## src/rtl/egress_pop_scheduler.sv

```systemverilog
// Weighted round-robin pop/push sequencer between the four middle FIFOs and the four output FIFOs.
// Define SCHED_WEIGHT_EN for weighted bursts; without it every class gets a burst of one (pure round robin).
module egress_pop_scheduler #(
  parameter int WEIGHT_W = 3
) (
  input  logic                  clk,
  input  logic                  reset,
  input  logic                  enable,
  input  logic [3:0]            empty,
  input  logic [3:0]            almost_full,
  input  logic [4*WEIGHT_W-1:0] weight,
  output logic [3:0]            pop,
  output logic [3:0]            push,
  output logic [1:0]            grant_idx,
  output logic                  grant_valid,
  output logic                  busy
);

  typedef enum logic {IDLE, BURST} state_t;

  state_t     state_q, state_d;
  logic [1:0] cur_q, cur_d;
  logic [1:0] ptr_q, ptr_d;
  logic [3:0] push_q, push_d;

  logic [3:0] eligible;
  logic [1:0] search_start;
  logic [1:0] cand;
  logic [1:0] found_idx;
  logic       found;
  logic       continue_burst;
  logic [1:0] gnt;
  logic       gnt_valid;

  // Gating with reset keeps pop quiet while reset is held, so no push can follow it.
  assign eligible = ~empty & ~almost_full & {4{enable & ~reset}};

`ifdef SCHED_WEIGHT_EN
  logic [WEIGHT_W-1:0] burst_cnt_q, burst_cnt_d;
  logic [WEIGHT_W-1:0] w_raw;
  logic [WEIGHT_W-1:0] w_eff;

  assign w_raw = weight[int'(cur_q)*WEIGHT_W +: WEIGHT_W];
  assign w_eff = (w_raw == '0) ? WEIGHT_W'(1) : w_raw;
  assign continue_burst = (state_q == BURST) && eligible[cur_q] && (burst_cnt_q < w_eff);
`else
  logic unused_weight;

  assign unused_weight = ^weight;
  assign continue_burst = 1'b0;
`endif

  // Rotating first-eligible search; wraps naturally in 2 bits.
  assign search_start = (state_q == BURST) ? cur_q + 2'd1 : ptr_q;

  always_comb begin
    found     = 1'b0;
    found_idx = cur_q;
    cand      = search_start;
    for (int i = 0; i < 4; i++) begin
      cand = search_start + 2'(i);
      if (!found && eligible[cand]) begin
        found     = 1'b1;
        found_idx = cand;
      end
    end
  end

  always_comb begin
    state_d   = state_q;
    cur_d     = cur_q;
    ptr_d     = ptr_q;
    gnt       = cur_q;
    gnt_valid = 1'b0;
`ifdef SCHED_WEIGHT_EN
    burst_cnt_d = burst_cnt_q;
`endif
    if (!enable) begin
      state_d = IDLE;
`ifdef SCHED_WEIGHT_EN
      burst_cnt_d = '0;
`endif
    end else if (continue_burst) begin
      gnt_valid = 1'b1;
`ifdef SCHED_WEIGHT_EN
      burst_cnt_d = burst_cnt_q + 1'b1;
`endif
    end else if (found) begin
      gnt       = found_idx;
      gnt_valid = 1'b1;
      cur_d     = found_idx;
      state_d   = BURST;
`ifdef SCHED_WEIGHT_EN
      burst_cnt_d = WEIGHT_W'(1);
`endif
    end else begin
      state_d = IDLE;
      if (state_q == BURST) begin
        ptr_d = cur_q + 2'd1;
      end
`ifdef SCHED_WEIGHT_EN
      burst_cnt_d = '0;
`endif
    end
  end

  assign pop         = gnt_valid ? (4'b0001 << gnt) : 4'b0000;
  assign push_d      = pop;
  assign grant_valid = gnt_valid;
  assign grant_idx   = gnt_valid ? gnt : cur_q;
  assign push        = push_q;
  assign busy        = (state_q == BURST) || (push_q != 4'b0000);

  always_ff @(posedge clk) begin
    if (reset) begin
      state_q <= IDLE;
      cur_q   <= 2'd0;
      ptr_q   <= 2'd0;
      push_q  <= 4'b0000;
    end else begin
      state_q <= state_d;
      cur_q   <= cur_d;
      ptr_q   <= ptr_d;
      push_q  <= push_d;
    end
  end

`ifdef SCHED_WEIGHT_EN
  always_ff @(posedge clk) begin
    if (reset) begin
      burst_cnt_q <= '0;
    end else begin
      burst_cnt_q <= burst_cnt_d;
    end
  end
`endif

endmodule

```

## config.mk

```make
export PLATFORM = ihp-sg13g2
export DESIGN_NAME = egress_pop_scheduler
export DESIGN_NICKNAME = d
export VERILOG_FILES = /design/src/rtl/egress_pop_scheduler.sv
export SDC_FILE = /design/constraint.sdc
export NUM_CORES = 1
export LEC_CHECK = 0
export ABC_AREA = 1
export BUFFER_PORTS_ARGS = -buffer_cell sg13g2_buf_2
export CAP_MARGIN = 40
export CORE_ASPECT_RATIO = 1.1
export CORE_MARGIN = 20
export CORE_UTILIZATION = 29
export DETAILED_ROUTE_END_ITERATION = 10
export PLACE_DENSITY = 0.62
export SLEW_MARGIN = 5
export SYNTH_ARGS = -nofsm -noshare
export SYNTH_HDL_FRONTEND = slang
export SYNTH_SLANG_ARGS = --single-unit
```

## constraint.sdc

```tcl
create_clock -name clk -period 1.2 [get_ports clk]
set_input_delay 0.18 -clock clk [delete_from_list [all_inputs] [get_ports clk]]
set_output_delay 0.18 -clock clk [all_outputs]
set_load 0.05 [all_outputs]
```

==> implementation parameters, run 1 <==
Parameter                              Value

Status
  Run status ... finished, violations left
  Violated checks ... setup timing

Critical path
  Critical register-to-register path endpoint ... ptr_q[1]
  Worst setup slack for register-to-register paths ... -520 ps
  Crit. End Element ... output port
  Type of origin of the critical path ... flip-flop
  Peak fanout along the critical path ... 4
  CP Data Arrival Time ... 1580 ps
  Critical R2R Launch ... state_q
  Required arrival time at the worst endpoint ... 1020 ps
  Critical path start-end classification ... flip-flop to output port
  Logic depth of the worst register-to-register path ... 20

Global route
  Pin count of the biggest net entering global routing ... 9
  Overall overflow remaining after global route ... 0
  Via count of the first global-routing pass ... 1003
  Overall fraction of global-route tracks in use ... 0.0480
  Number of antenna violations at the first check in global routing ... 0
  Global-route wire length before repair ... 6100 um

Layout
  Share of the core filled with cells in the final layout ... 0.552
  Share of layout cells above drive strength 1 ... 0.329
  Post-layout net count ... 240
  Seq. cell area ... 445 sq um
  Count of inserted antenna diode cells ... 0
  # fillers ... 249
  Area added between synthesis and finish ... 72.4%
  Cell Count, Final, Fillers Out ... 216
  Footprint of the multi-input gates ... 865 sq um

Placement
  Number of port buffers ... 22
  Number of instances in the placed design ... 183
  Detailed-placement wirelength estimate ... 2630 um
  Final GP Congestion ... 0.453

Yosys
  Cells after Synth ... 116
  Portion of the post-synthesis area used by sequential elements ... 0.336
  Count of distinct cell types in the synthesized netlist ... 16
  Mean instance size in the synthesized netlist ... 11.3 sq um
  YS warnings ... 1
  Cell area after synthesis ... 1310 sq um
  FF+latch count, synth ... 9

Clock network
  Clk sinks ... 9
  CTS Buffer Depth ... 2
  Clock root buffer ... sg13g2_buf_2
  Number of H-tree levels ... 1
  Inserted Clock Buffers ... 3
  Clk slew on worst S/H paths ... 60 ps
  Hold buffers post-CTS ... 0
  Insertion delay of the later-clocked pin in the worst-skew pair ... 170 ps
  Clock tree from TritonCTS ... built

Route
  Vias ... 1034
  Iter 0 DRT Violations ... 76
  Routed WL ... 3720 um
  First-pass detailed-route iteration total ... 4
  Final ANT Viol Nets ... 0
  Number of vias per cell after detailed routing ... 4.79
  Remaining DRCs ... 0
  WL per Instance ... 17.2 um

Floorplan
  Starting utilization of the core area ... 0.320
  Vertical die dimension ... 111 um
  Top-level port count ... 35
  Core area ... 4100 sq um
  Overall die area ... 11500 sq um
  Tap cell instance count ... 0
  X dimension of the die ... 104 um
  Cell row count ... 17

Hold path
  Min-Delay Path Depth ... 3
  Kind of path behind the tightest hold check ... input pin to flip-flop
  Endpoint, Worst Hold ... cur_q[0]
  Start point of the worst hold path ... reset

Timing
  Slack of the critical path ... -561 ps
  Number of failing setup endpoints in the final timing report ... 16
  Slew Limit Headroom ... 0.938
  Slew Viols, Final ... 0
  Clock period minus final worst setup slack ... 1760 ps
  Final-layout setup total negative slack ... -6390 ps
  Upper clock frequency limit ... 0.568 GHz
  Final worst-path cycle share ... 1.47
  RSZ-0062 raised after global routing ... true
  Number of hold violations in the final report ... 0
  Clock Skews ... 11.2 ps
  Number of max-fanout violations in the final report ... 0
  Slew at the pin with the worst max-slew slack ... 155 ps

Job
  Max cap viols ... 0
## layout make-up
type	instances	area share
flip-flops and latches	9	0.196
inverters	11	0.0304
multi-input cells	95	0.382
repair buffers	88	0.348
tie cells	9	0.0288
clock buffers	3	0.0120
clock inverters	1	0.00240
## cell usage in the layout (no fill, tap or decap)
| cell type | instances |
|---|---|
| sg13g2_dfrbpq_2 | 2 |
| sg13g2_inv_1 | 9 |
| sg13g2_nand2b_1 | 2 |
| sg13g2_dfrbpq_1 | 7 |
| sg13g2_nor2_1 | 16 |
| sg13g2_nand2_1 | 24 |
| sg13g2_a21oi_1 | 1 |
| sg13g2_nand3b_1 | 1 |
| sg13g2_buf_1 | 58 |
| sg13g2_buf_8 | 5 |
| sg13g2_inv_2 | 2 |
| sg13g2_a21oi_2 | 1 |
| sg13g2_nand4_1 | 1 |
| sg13g2_buf_4 | 4 |
| sg13g2_buf_2 | 24 |
| sg13g2_o21ai_1 | 3 |
| sg13g2_tiehi | 9 |
| sg13g2_nand2_2 | 22 |
| sg13g2_nand3_1 | 13 |
| sg13g2_nor3_1 | 1 |
| sg13g2_nor2b_2 | 4 |
| sg13g2_inv_4 | 1 |
| sg13g2_nor2_2 | 6 |
## stage by stage
| step | cell area, sq um | hold WS (ps) | worst slack (ps) |
|---|---|---|---|
| global placement | 1870 | 351 | -375 |
| CTS | 2200 | 235 | -495 |
| finish | 2260 | 264 | -561 |
| detailed placement | 1870 | 365 | -446 |
| global route | 2260 | 251 | -706 |
| floorplan | 1400 | 236 | -380 |
## Yosys cell counts (all sizes together)
cell type	count	share of area
nor2b	4	0.036
nor2	22	0.12
nand3b	1	0.0097
dfrbpq	9	0.34
nor3	1	0.0069
nand3	13	0.090
nand2b	2	0.014
o21ai	3	0.021
inv	11	0.046
nand2	46	0.29
a21oi	2	0.014
nand4	1	0.0083
tiehi	1	0.0055
## what timing repair did
action | CTS | global route
setup buffers | 27 | 7
gates resized for setup | 19 | 10
pin swaps | 15 | 8
endpoints found under the setup margin | 16 | 16
## worst max-delay path by stage
stage | start | slack [ps] | endpoint
after floorplan | state_q | -380 | pop[0]
after global placement | state_q | -370 | pop[3]
after detailed placement | state_q | -450 | pop[2]
after CTS | state_q | -490 | pop[3]
after global routing | state_q | -710 | pop[3]
final | state_q | -560 | pop[3]
## sequential cells by signal (all words and copies together) (netlist names)
signal,flops
push,4
cur_q,2
ptr_q,2
state_q,1
## critical path: stages (launching register included)
cell             delay [ps]
sg13g2_dfrbpq_2         210
sg13g2_buf_2             80
sg13g2_nand3_1          120
sg13g2_buf_1            110
sg13g2_buf_1             70
sg13g2_nand3_1           50
sg13g2_nand3_1          130
sg13g2_nand3_1           80
sg13g2_buf_4            110
sg13g2_o21ai_1           60
sg13g2_nand2_2           50
sg13g2_nand3_1           80
sg13g2_buf_4            100
sg13g2_nor2_2            80
sg13g2_buf_8            100
## logic make-up (layout without fill, tap and decap cells)
| family | Yosys count | after routing | synth area share |
|---|---|---|---|
| buf+inv | 11 | 103 | 0.0456 |
| other cells | 1 | 9 | 0.00552 |
| simple gates | 90 | 90 | 0.579 |
| flops | 9 | 9 | 0.336 |
| compound gates | 5 | 5 | 0.0345 |
## routing by layer
layer | up-vias | wire, um | GRT usage
Metal1 | 560 | - | -
Metal2 | 424 | 2350 | 0.150
Metal3 | 50 | 1020 | 0.0490
Metal4 | 0 | 345 | 0.00716
Metal5 | - | 0 | 0
Power of run 1 is not shown: default switching activity piles up to over one toggle a cycle in this logic, so the estimate is an artifact.
==> run 2, diff against run 1 <==
--- a/config.mk
+++ b/config.mk
@@ -12,6 +12,7 @@
 export CORE_MARGIN = 20
 export CORE_UTILIZATION = 29
 export DETAILED_ROUTE_END_ITERATION = 10
+export GPL_TIMING_DRIVEN = 0
 export PLACE_DENSITY = 0.62
 export SLEW_MARGIN = 5
 export SYNTH_ARGS = -nofsm -noshare
==> constraint.sdc (replaced) <==
create_clock -name clk -period 1.2 [get_ports clk]
set_input_delay 0.06 -clock clk [delete_from_list [all_inputs] [get_ports clk]]
set_output_delay 0.06 -clock clk [all_outputs]
set_load 0.05 [all_outputs]
==> run 2 against run 1 <==
Against the previous run:
- highest routed layer unchanged
- die area unchanged
- critical path type unchanged
- wire length is 6.9% lower
- critical path depth fell by 2
- sequential share of layout area grew 1.5 points
- via count is 11% lower
- flip-flop and latch count unchanged
- fmax increased by 11%
- the flow still finishes with violations (setup timing)
- critical endpoint unchanged
==> implementation parameters, run 2 (synthesized netlist as in run 1, its figures left out) <==
Parameter                              Value

Status
  Run status ... finished, violations left (unchanged)
  Violated checks ... setup timing (unchanged)

Clock network
  Insertion delay of the later-clocked pin in the worst-skew pair ... 150 ps (was 170 ps)
  CTS Buffer Depth ... 2 (unchanged)
  Clk sinks ... 9 (unchanged)
  Clock root buffer ... sg13g2_buf_2 (unchanged)
  Clk slew on worst S/H paths ... 50 ps (was 60 ps)
  Clock tree from TritonCTS ... built (unchanged)
  Number of H-tree levels ... 1 (unchanged)
  Inserted Clock Buffers ... 3 (unchanged)

Timing
  Slew Limit Headroom ... 0.936 (was 0.938)
  Number of failing setup endpoints in the final timing report ... 16 (unchanged)
  Final-layout setup total negative slack ... -4320 ps (was -6390 ps)
  Slew Viols, Final ... 0 (unchanged)
  RSZ-0062 raised after global routing ... true (unchanged)
  Clock period minus final worst setup slack ... 1580 ps (was 1760 ps)
  Number of hold violations in the final report ... 0 (unchanged)
  Number of max-fanout violations in the final report ... 0 (unchanged)
  Upper clock frequency limit ... 0.631 GHz (was 0.568 GHz)
  Slew at the pin with the worst max-slew slack ... 161 ps (was 155 ps)
  Clock Skews ... 4.82 ps (was 11.2 ps)
  Final worst-path cycle share ... 1.32 (was 1.47)
  Slack of the critical path ... -384 ps (was -561 ps)

Critical path
  CP Data Arrival Time ... 1520 ps (was 1580 ps)
  Critical register-to-register path endpoint ... push[0] (was ptr_q[1])
  Worst setup slack for register-to-register paths ... -330 ps (was -520 ps)
  Critical-path cell list ... nand2_2 > nor2b_2 > buf_8 > nand2_1 > nand2_2 > nand3_1 > nor2b_2 > nor2_2 > nand3_1 > nor2b_2 > nor2_2 > buf_8 (was buf_2 > nand3_1 > buf_1 > buf_1 > nand3_1 > nand3_1 > nand3_1 > buf_4 > o21ai_1 > nand2_2 > nand3_1 > buf_4 > nor2_2 > buf_8)
  Crit. End Element ... output port (unchanged)
  Critical-path cell with the highest stage delay ... sg13g2_dfrbpq_2 (unchanged)
  Critical R2R Launch ... state_q (unchanged)
  Slowest cell delay on critical path ... 210 ps (about the same)
  Required arrival time at the worst endpoint ... 1140 ps (was 1020 ps)
  Crit-path leading delay family ... simple AND/OR/NAND/NOR gates (unchanged)
  Logic depth of the worst register-to-register path ... 16 (was 20)
  Type of origin of the critical path ... flip-flop (unchanged)
  Peak fanout along the critical path ... 8 (was 4)
  Critical path start-end classification ... flip-flop to output port (unchanged)
  Most Frequent Cell on Critical Path ... sg13g2_nor2b_2 (was sg13g2_nand3_1)
  Buffering stage count on the worst path with inverters included ... 2 (was 6)

Route
  Iter 0 DRT Violations ... 73 (was 76)
  First-pass detailed-route iteration total ... 4 (unchanged)
  Remaining DRCs ... 0 (unchanged)
  Number of vias per cell after detailed routing ... 4.88 (was 4.79)
  WL per Instance ... 18.4 um (was 17.2 um)
  Final ANT Viol Nets ... 0 (unchanged)
  Vias ... 917 (was 1034)
  Routed WL ... 3470 um (was 3720 um)

Placement
  Number of port buffers ... 22 (unchanged)
  Cell Area, Placed ... 1590 sq um (was 1870 sq um)
  Number of instances in the placed design ... 146 (was 183)
  Detailed-placement wirelength estimate ... 2260 um (was 2630 um)
  Final GP Congestion ... 0.461 (was 0.453)

Floorplan
  Cell row count ... 17 (unchanged)
  Starting utilization of the core area ... 0.320 (unchanged)
  Tap cell instance count ... 0 (unchanged)
  Vertical die dimension ... 111 um (unchanged)
  X dimension of the die ... 104 um (unchanged)
  Top-level port count ... 35 (unchanged)
  Overall die area ... 11500 sq um (unchanged)
  Core area ... 4100 sq um (unchanged)

Global route
  Global-route wire length before repair ... 5410 um (was 6100 um)
  Metal3 demand-to-capacity share in global routing ... 0.0490 (unchanged)
  Pin count of the biggest net entering global routing ... 9 (unchanged)
  Via count of the first global-routing pass ... 891 (was 1003)
  Most congested layer reported by global routing ... Metal2 (unchanged)
  Overall overflow remaining after global route ... 0 (unchanged)
  Overall fraction of global-route tracks in use ... 0.0422 (was 0.0480)
  Metal2 usage in global routing ... 0.131 (was 0.150)
  Number of antenna violations at the first check in global routing ... 0 (unchanged)
  Grt Metal4 use ... 0 (was 0.00716)

Layout
  Footprint of the multi-input gates ... 887 sq um (was 865 sq um)
  Leading cell type in the layout, fill and taps excluded ... sg13g2_buf_1 (unchanged)
  Share of layout cells above drive strength 1 ... 0.415 (was 0.329)
  # fillers ... 244 (was 249)
  Flip-flop count of the largest register after layout ... 4 (unchanged)
  Seq. cell area ... 445 sq um (unchanged)
  Cell Count, Final, Fillers Out ... 188 (was 216)
  Most used cells in the layout excluding fill and tap cells ... sg13g2_buf_1 (29), sg13g2_nand2_2 (27), sg13g2_buf_2 (23) (was sg13g2_buf_1 (58), sg13g2_nand2_1 (24), sg13g2_buf_2 (24))
  Area added between synthesis and finish ... 59.9% (was 72.4%)
  Post-layout net count ... 212 (was 240)
  Fin area ... 2100 sq um (was 2260 sq um)
  Count of inserted antenna diode cells ... 0 (unchanged)

Job
  Max cap viols ... 0 (unchanged)

Hold path
  Endpoint, Worst Hold ... cur_q[0] (unchanged)
  Kind of path behind the tightest hold check ... input pin to flip-flop (unchanged)
  Start point of the worst hold path ... reset (unchanged)
  Min-Delay Path Depth ... 2 (was 3)
[run 2: worst max-delay path by stage]
stage | from | endpoint | slack [ps] | cells after the start
after floorplan | state_q | pop[0] | -260 | 11
after global placement | state_q | pop[3] | -430 | 11
after detailed placement | state_q | pop[3] | -400 | 10
after CTS | state_q | pop[0] | -340 | 14
after global routing | state_q | pop[3] | -530 | 13
final | state_q | pop[3] | -380 | 12
[run 2: layout make-up]
| class | count | share of cell area |
|---|---|---|
| repair buffers | 60 | 0.288 |
| clock inverters | 1 | 0.00259 |
| clock buffers | 3 | 0.0130 |
| flip-flops and latches | 9 | 0.212 |
| tie cells | 9 | 0.0311 |
| inverters | 11 | 0.0311 |
| multi-input cells | 95 | 0.422 |
[run 2: layer usage]
metal,routed length [um],share of wire
Metal2,2310,0.67
Metal4,133,0.038
Metal3,1020,0.30
Metal5,0,0
[run 2: what timing repair did]
item                       CTS  global route
setup endpoints to repair   16            16
pin swaps                   25            16
hold buffers                 0             0
resized for setup           22            16
setup buffers               36             9
hold endpoints to repair     0             0
[run 2: metrics by stage]
step	setup slack, ps	utilization	hold WS, ps
2_1_floorplan	-260	-	116
4_1_cts	-338	0.484	55.2
6_report	-384	0.512	60.0
3_3_place_gp	-431	0.388	213
5_1_grt	-526	0.512	50.2
3_5_place_dp	-404	0.388	223
[run 2: worst register-to-register path: stages (launching register included)]
cell and delay [ps]:
sg13g2_dfrbpq_2 220, sg13g2_nand2_2 50, sg13g2_o21ai_1 50, sg13g2_buf_4 140
sg13g2_buf_1 80, sg13g2_nand2_2 60, sg13g2_nand2_1 70, sg13g2_nand2_2 70
sg13g2_nand2_2 60, sg13g2_inv_1 50, sg13g2_a21oi_1 100, sg13g2_nand2_2 70
sg13g2_nand2_2 50, sg13g2_nand2_2 80, sg13g2_buf_1 90, sg13g2_buf_1 80
sg13g2_nor2_1 70
Power of run 2 is left out for the same reason.
